### src/rtl/ex_issue_stage.sv
// rtl/ex_issue_stage.sv - operand-resolution pipeline register ahead of the execute ALU
package alufnt;
  typedef enum logic [2:0] {
    add  = 3'd0,
    sub  = 3'd1,
    sll  = 3'd2,
    slt  = 3'd3,
    sltu = 3'd4,
    lxor = 3'd5,
    srl  = 3'd6,
    land = 3'd7
  } alu_func_t;
endpackage

module ex_issue_stage #(
  parameter int STALL_CNT_W = 32
) (
  input  logic                    clk,
  input  logic                    rst,
  input  logic                    in_valid,
  output logic                    in_ready,
  input  logic [31:0]             in_pc,
  input  logic [4:0]              in_rs1_idx,
  input  logic [4:0]              in_rs2_idx,
  input  logic [4:0]              in_rd_idx,
  input  logic [31:0]             in_rs1_data,
  input  logic [31:0]             in_rs2_data,
  input  logic [31:0]             in_imm,
  input  alufnt::alu_func_t       in_fn,
  input  logic                    in_op1_pc,
  input  logic                    in_op2_imm,
  input  logic                    in_rd_we,
  input  logic                    exm_we,
  input  logic [4:0]              exm_rd,
  input  logic [31:0]             exm_data,
  input  logic                    exm_is_load,
  input  logic                    wb_we,
  input  logic [4:0]              wb_rd,
  input  logic [31:0]             wb_data,
  input  logic                    flush,
  output logic                    out_valid,
  input  logic                    out_ready,
  output alufnt::alu_func_t       out_fn,
  output logic [31:0]             out_in1,
  output logic [31:0]             out_in2,
  output logic [31:0]             out_pc,
  output logic [4:0]              out_rd_idx,
  output logic                    out_rd_we,
  output logic [31:0]             out_store_data,
  output logic [STALL_CNT_W-1:0]  stall_count
);

  logic                   r_out_valid;
  alufnt::alu_func_t      r_out_fn;
  logic [31:0]            r_out_in1, r_out_in2, r_out_pc, r_out_store_data;
  logic [4:0]             r_out_rd_idx;
  logic                   r_out_rd_we;
  logic [STALL_CNT_W-1:0] r_stall_count;

  logic [31:0] w_rs1_fwd, w_rs2_fwd;
  logic        w_hz, w_capture;

  // EX/MEM wins over WB; x0 always reads as zero regardless of producers
  function automatic logic [31:0] fwd(input logic [4:0] idx, input logic [31:0] rf_data,
                                      input logic ex_we, input logic [4:0] ex_rd,
                                      input logic [31:0] ex_data, input logic w_we,
                                      input logic [4:0] w_rd, input logic [31:0] w_data);
    if (idx == 5'd0)                   return 32'd0;
    else if (ex_we && (ex_rd == idx))  return ex_data;
    else if (w_we && (w_rd == idx))    return w_data;
    else                               return rf_data;
  endfunction

  always_comb begin
    w_rs1_fwd = fwd(in_rs1_idx, in_rs1_data, exm_we, exm_rd, exm_data, wb_we, wb_rd, wb_data);
    w_rs2_fwd = fwd(in_rs2_idx, in_rs2_data, exm_we, exm_rd, exm_data, wb_we, wb_rd, wb_data);
  end

  // rs2 always counts as used since its value also feeds store data
  assign w_hz = in_valid && exm_we && exm_is_load && (exm_rd != 5'd0) &&
                ((!in_op1_pc && (exm_rd == in_rs1_idx)) || (exm_rd == in_rs2_idx));

  assign in_ready  = !rst || (!w_hz && (!r_out_valid || out_ready));
  assign w_capture = in_valid && in_ready && !flush;

  always_ff @(posedge clk or negedge rst) begin
    if (!rst) begin
      r_out_valid      <= 1'b0;
      r_out_fn         <= alufnt::add;
      r_out_in1        <= 32'd0;
      r_out_in2        <= 32'd0;
      r_out_pc         <= 32'd0;
      r_out_store_data <= 32'd0;
      r_out_rd_idx     <= 5'd0;
      r_out_rd_we      <= 1'b0;
      r_stall_count    <= '0;
    end else begin
      if (flush)          r_out_valid <= 1'b0;
      else if (w_capture) r_out_valid <= 1'b1;
      else if (out_ready) r_out_valid <= 1'b0;

      if (w_capture) begin
        r_out_fn         <= in_fn;
        r_out_in1        <= in_op1_pc ? in_pc : w_rs1_fwd;
        r_out_in2        <= in_op2_imm ? in_imm : w_rs2_fwd;
        r_out_pc         <= in_pc;
        r_out_store_data <= w_rs2_fwd;
        r_out_rd_idx     <= in_rd_idx;
        r_out_rd_we      <= in_rd_we;
      end

      if (in_valid && w_hz && !flush && (r_stall_count != '1))
        r_stall_count <= r_stall_count + STALL_CNT_W'(1);
    end
  end

  assign out_valid      = r_out_valid;
  assign out_fn         = r_out_fn;
  assign out_in1        = r_out_in1;
  assign out_in2        = r_out_in2;
  assign out_pc         = r_out_pc;
  assign out_rd_idx     = r_out_rd_idx;
  assign out_rd_we      = r_out_rd_we;
  assign out_store_data = r_out_store_data;
  assign stall_count    = r_stall_count;

endmodule

### config.mk
export PLATFORM = asap7
export DESIGN_NAME = ex_issue_stage
export DESIGN_NICKNAME = d
export VERILOG_FILES = /design/src/rtl/ex_issue_stage.sv
export SDC_FILE = /design/constraint.sdc
export NUM_CORES = 1
export LEC_CHECK = 0
export ABC_AREA = 1
export BUFFER_PORTS_ARGS = -buffer_cell BUFx2_ASAP7_75t_R
export CAP_MARGIN = 20
export CORE_MARGIN = 2
export CORE_UTILIZATION = 56
export CORNER = WC
export CTS_BUF_LIST = BUFx4_ASAP7_75t_R BUFx8_ASAP7_75t_R
export DETAILED_ROUTE_END_ITERATION = 10
export PLACE_DENSITY_LB_ADDON = 0.05
export SLEW_MARGIN = 20
export SYNTH_ARGS = -nofsm -noshare
export SYNTH_HDL_FRONTEND = slang
export SYNTH_SLANG_ARGS = --single-unit
export TNS_END_PERCENT = 10
### constraint.sdc
# times in ps, capacitances in fF
create_clock -name clk -period 530 [get_ports clk]
set_clock_uncertainty 10 [all_clocks]
set_input_delay 26.5 -clock clk [delete_from_list [all_inputs] [get_ports clk]]
set_output_delay 26.5 -clock clk [all_outputs]
set_load 1 [all_outputs]
# [Word level (Yosys, flattened, before mapping)]
# Index checks and enable logic that the tools add are counted.
[totals] reg_bits=170 in_bits=231 output_inout_bits=171 word_cells=53
[op_classes] n_addsub=1 eq_ne=5 muxes=11 n_reduce_logical=27
[op_table] op="32-bit 2-to-1 mux" n=8
[op_table] op="32-bit by 1-bit adder with 32-bit output, second input constant" n=1
[op_table] op="32-bit inequality test, second input constant" n=1
[op_table] op="5-bit equality test" n=4
[op_table] op="1-bit logical AND" n=15
[op_table] op="5-bit zero test" n=2
[op_table] op="1-bit zero test" n=5
[op_table] op="5-bit nonzero test" n=1
[op_table] op="1-bit logical OR" n=3
[op_table] op="1-bit 2-to-1 mux" n=3
[op_table] op="3-bit nonzero test" n=1

# [Logic depth before layout (Yosys ltp)]
[logic_depth] word_depth=11 ltp_mapped=11 mapped_depth_nobuf=9

# [Worst setup path after synthesis]
# OpenSTA, ideal clock, no wires.
[synth_path] path_kind="register -> register" startpoint="reg r_stall_count[0] (netlist: stall_count[0])" endpoint="reg r_stall_count[28] (netlist: stall_count[28])" setup_ps=37.8 t_arrival_ps=413.6 required_time_ps=482.2 path_slack_ps=68.5 stages_incl_launch_ff=10 n_path_buf=1 period_less_slack_ps=461.5 path_cell_list="DFFASRHQNx1 > NOR2x1 > NAND3x2 > NOR2x2 > NAND3x1 > NOR3x1 > NOR2x1 > INVx2 > BUFx3 > OAI21x1"
[synth_between] elab_chain_len=2 word_cells_on_any_way=3 cone_classes="add/sub: 1; eq/ne: 1; reduce/logical: 1"
[synth_rtl] element="from (decl)" line_no="58" rtl="logic [STALL_CNT_W-1:0] r_stall_count;"
[synth_rtl] element="from (signal assigned)" line_no="113" rtl="r_stall_count <= r_stall_count + STALL_CNT_W'(1);"
[synth_rtl] element="parallel branches: the longest is 2 deep, another holds 32-bit by 1-bit adder with 32-bit output"
# Several ways; the timed one is not identified.
# A chain may end at the register's enable or synchronous reset.

# [Worst setup path after layout]
[layout_path] startpoint="reg r_stall_count[2] (netlist: stall_count[2])" endpoint="reg r_stall_count[21] (netlist: stall_count[21])"
# The elaborated chain is that of the path after synthesis.

==> impl_results.md <==
- Final TNS setup: 0 ps
- Post-DR vias/cell: 6.80
- Slew @ Worst Pin: 222 ps
- Pwr Density: 3190 nW/µm²
- Longest Clk Path Bufs: 2
- Most common cell after layout, fill and taps aside: BUFx2
- Routed Antenna Nets: 0
- Post-layout min period: 494 ps
- Share of layout cells above drive strength 1: 0.439
- Hold slack: 6.17 ps
- Die Ht: 23.2 µm
- Worst path most repeated cell: NOR2x1
- Delay of the slowest cell on the worst path: 102 ps
- CP Data Arrival Time: 573 ps
- Slew headroom: 0.307
- Slew Viols, Final: 0
- H-tree Lvls: 4
- Netlist Area Pre-Place: 207 µm²
- Min-Delay Path Class: in2reg
- Crit. End Element: register
- Setup Slack @ Placement: 42.5 ps
- Crit path cell chain: NOR2x1 > NAND3x2 > NOR2x2 > NAND3x1 > NOR3x1 > NOR2x1 > INVx2 > BUFx5 > OAI21x1
- Area share of the leading cell type in the synthesized netlist: 0.311
- Wirelength per Cell: 2.50 µm
- Diode count: 0
- Final core occ: 0.775
- Post-synthesis area per instance: 0.134 µm²
- Initial Util: 0.573
- Setup ws final: 35.8 ps
- DRC viols: 0
- Synth warn: 1
- Max Cap Viol: 0
- Area leader, netlist: DFFASRHQNx1
- Boundary pin count: 402
- Total GRT Usage: 0.147
- Detail Placement HPWL: 4970 µm
- Fin crit share: 0.932
- Leakage power: 2880 nW
- Core ar.: 361 µm²
- CP Buf/Inv Count: 2
- Delay-heaviest family, CP: simple AND/OR/NAND/NOR gates
- Fmax: 2.02 GHz
- WP data required: 609 ps
- Placer congestion estimate: 0.594
- CTS Buf Count: 17
- Startpoint Class: register
- Largest net degree at the start of global routing: 76
- Area growth syn-to-layout: 35.3%
- Clk root buf: BUFx4
- Outcome: finished clean
- Buffers added on ports: 401
- Clock slew at reported path FFs: 29 ps
- Worst skew pair latency: 123 ps
- First-pass GRT wire length: 9850 µm
- First-pass DRT Iterations: 6
- Maximum fanout along the worst path: 10
- Commonest cells after routing, fill and taps aside: 836 x BUFx2, 257 x OAI21x1, 246 x INVx1, 174 x NAND2x1
- Setup Crit Path Kind: reg2reg
- Gate Count Post-Synth: 1549
- Seq/Total Area, Yosys: 0.311
- Top cells by area, synth: DFFASRHQNx1 31%, OAI21x1 14%, AOI21x1 7.5%, NAND2x1 7.4%, NAND3x1 6.4%
- Detailed-route wire length: 6670 µm
- Iter 0 DRT Violations: 287
- Worst vdd ir: 1.92 mV
- TritonCTS sink count: 170
- Final setup vio count: 0
- Full die area: 539 µm²
- Synth Register Bits: 170
- Row cnt: 70
- CP max stage cell: DFFASRHQNx1
- DR vias: 18130
- Distinct cells, synth: 34
- Total placed cells including tap cells: 2214
- Total gr overflow: 0
- Nets@finish: 2746
- Vias in the first global route: 17006
- Chip width: 23.2 µm
- Hold Fails Final Rpt: 0
- RSZ-0062 raised after global routing: false
- Post-Layout Cell Count: 2667
- CTS tree: done
-- final cells by class --
class                   instances  area, µm²
fillers                      1803       81.3
clock inverters                11      0.889
tie cells                     170       7.44
clock buffers                  20       3.28
repair buffers                887       67.5
flip-flops and latches        170       64.4
multi-input cells            1016        121
inverters                     253       11.2
well taps                     140       4.08
-- Yosys cell counts --
| library cell | count |
|---|---|
| AND2x2 | 41 |
| AND3x1 | 17 |
| AND4x1 | 5 |
| AND5x1 | 1 |
| AO21x1 | 33 |
| AOI21x1 | 133 |
| BUFx12f | 4 |
| BUFx2 | 62 |
| BUFx3 | 24 |
| BUFx4 | 2 |
| BUFx4f | 7 |
| BUFx5 | 1 |
| BUFx6f | 9 |
| DFFASRHQNx1 | 170 |
| INVx1 | 248 |
| INVx2 | 5 |
| NAND2x1 | 174 |
| NAND2x2 | 50 |
| NAND3x1 | 82 |
| NAND3x2 | 34 |
| NOR2x1 | 119 |
| NOR2x2 | 6 |
| NOR3x1 | 4 |
| NOR3x2 | 1 |
| OA21x2 | 1 |
| OAI21x1 | 257 |
| OR3x1 | 1 |
| OR4x1 | 1 |
| OR5x1 | 1 |
| TIEHIx1 | 1 |
| XNOR2x1 | 1 |
| XNOR2x2 | 16 |
| XOR2x1 | 2 |
| XOR2x2 | 36 |
-- state kept, by name (all words and copies together), names as in the netlist --
signal and cells:
out_fn 3, stall_count 32, out_rd_idx 5, out_pc 32
out_valid 1, out_in2 32, out_store_data 32, out_in1 32
out_rd_we 1
-- final timing paths --
check                                                start                             end  slack, ps  cells after the start
min in group asynchronous                              rst  out_store_data[29]$_DFFE_PN0P_         29                      6
worst min register to register     out_in2[15]$_DFFE_PN0P_         out_in2[15]$_DFFE_PN0P_         88                      3
max in group asynchronous                              rst         out_in1[24]$_DFFE_PN0P_        295                      7
worst max register to register  stall_count[2]$_DFFE_PN0P_     stall_count[21]$_DFFE_PN0P_         36                      9
worst min-delay path                       in_rs2_data[10]  out_store_data[10]$_DFFE_PN0P_          6                      7
worst max-delay path            stall_count[2]$_DFFE_PN0P_     stall_count[21]$_DFFE_PN0P_         36                      9
-- power breakdown --
part / internal [W] / total [W] / switching [W]
logic: 0.000171 / 0.000388 / 0.000215
clock network: 0.000100 / 0.000215 / 0.000115
registers: 0.000278 / 0.000291 / 0.0000119
total: 0.000549 / 0.000894 / 0.000341
-- stage by stage --
step | area (µm²) | power, W
detailed placement | 245 | 0.000628
floorplan | 214 | 0.000516
finish | 280 | 0.000894
global route | 280 | 0.000922
global placement | 245 | 0.000625
CTS | 279 | 0.000889
-- metal layers --
| layer | vias to the layer above | track usage | routed length (µm) |
|---|---|---|---|
| M1 | 6603 | - | - |
| M2 | 9701 | 0.290 | 1930 |
| M3 | 1519 | 0.317 | 3400 |
| M4 | 299 | 0.0570 | 932 |
| M5 | 8 | 0.0527 | 394 |
| M6 | 0 | 0 | 4 |
| M7 | - | 0 | 0 |
-- cells by family (layout without fill, tap and decap cells) --
logic type	after synthesis	count (layout)	share of synthesized area
AND/OR/NAND/NOR	537	537	0.308
AO/OA/AOI/OAI	424	424	0.234
buffers and inverters	362	1171	0.103
flip-flops	170	170	0.311
XOR/XNOR	55	55	0.0428
other	1	170	0.000211
-- worst register-to-register path: stages (launching register included) --
cell and delay, ps:
DFFASRHQNx1 102, NOR2x1 45, NAND3x2 45, NOR2x2 30, NAND3x1 47, NOR3x1 39, NOR2x1 31, INVx2 31
BUFx5 55, OAI21x1 24
-- timing repair --
item / CTS / global route
endpoints found under the hold margin: 179 / 7
setup buffers: 0 / 0
hold buffers: 416 / 5
No activity file was read; power rests on OpenSTA's default activity.
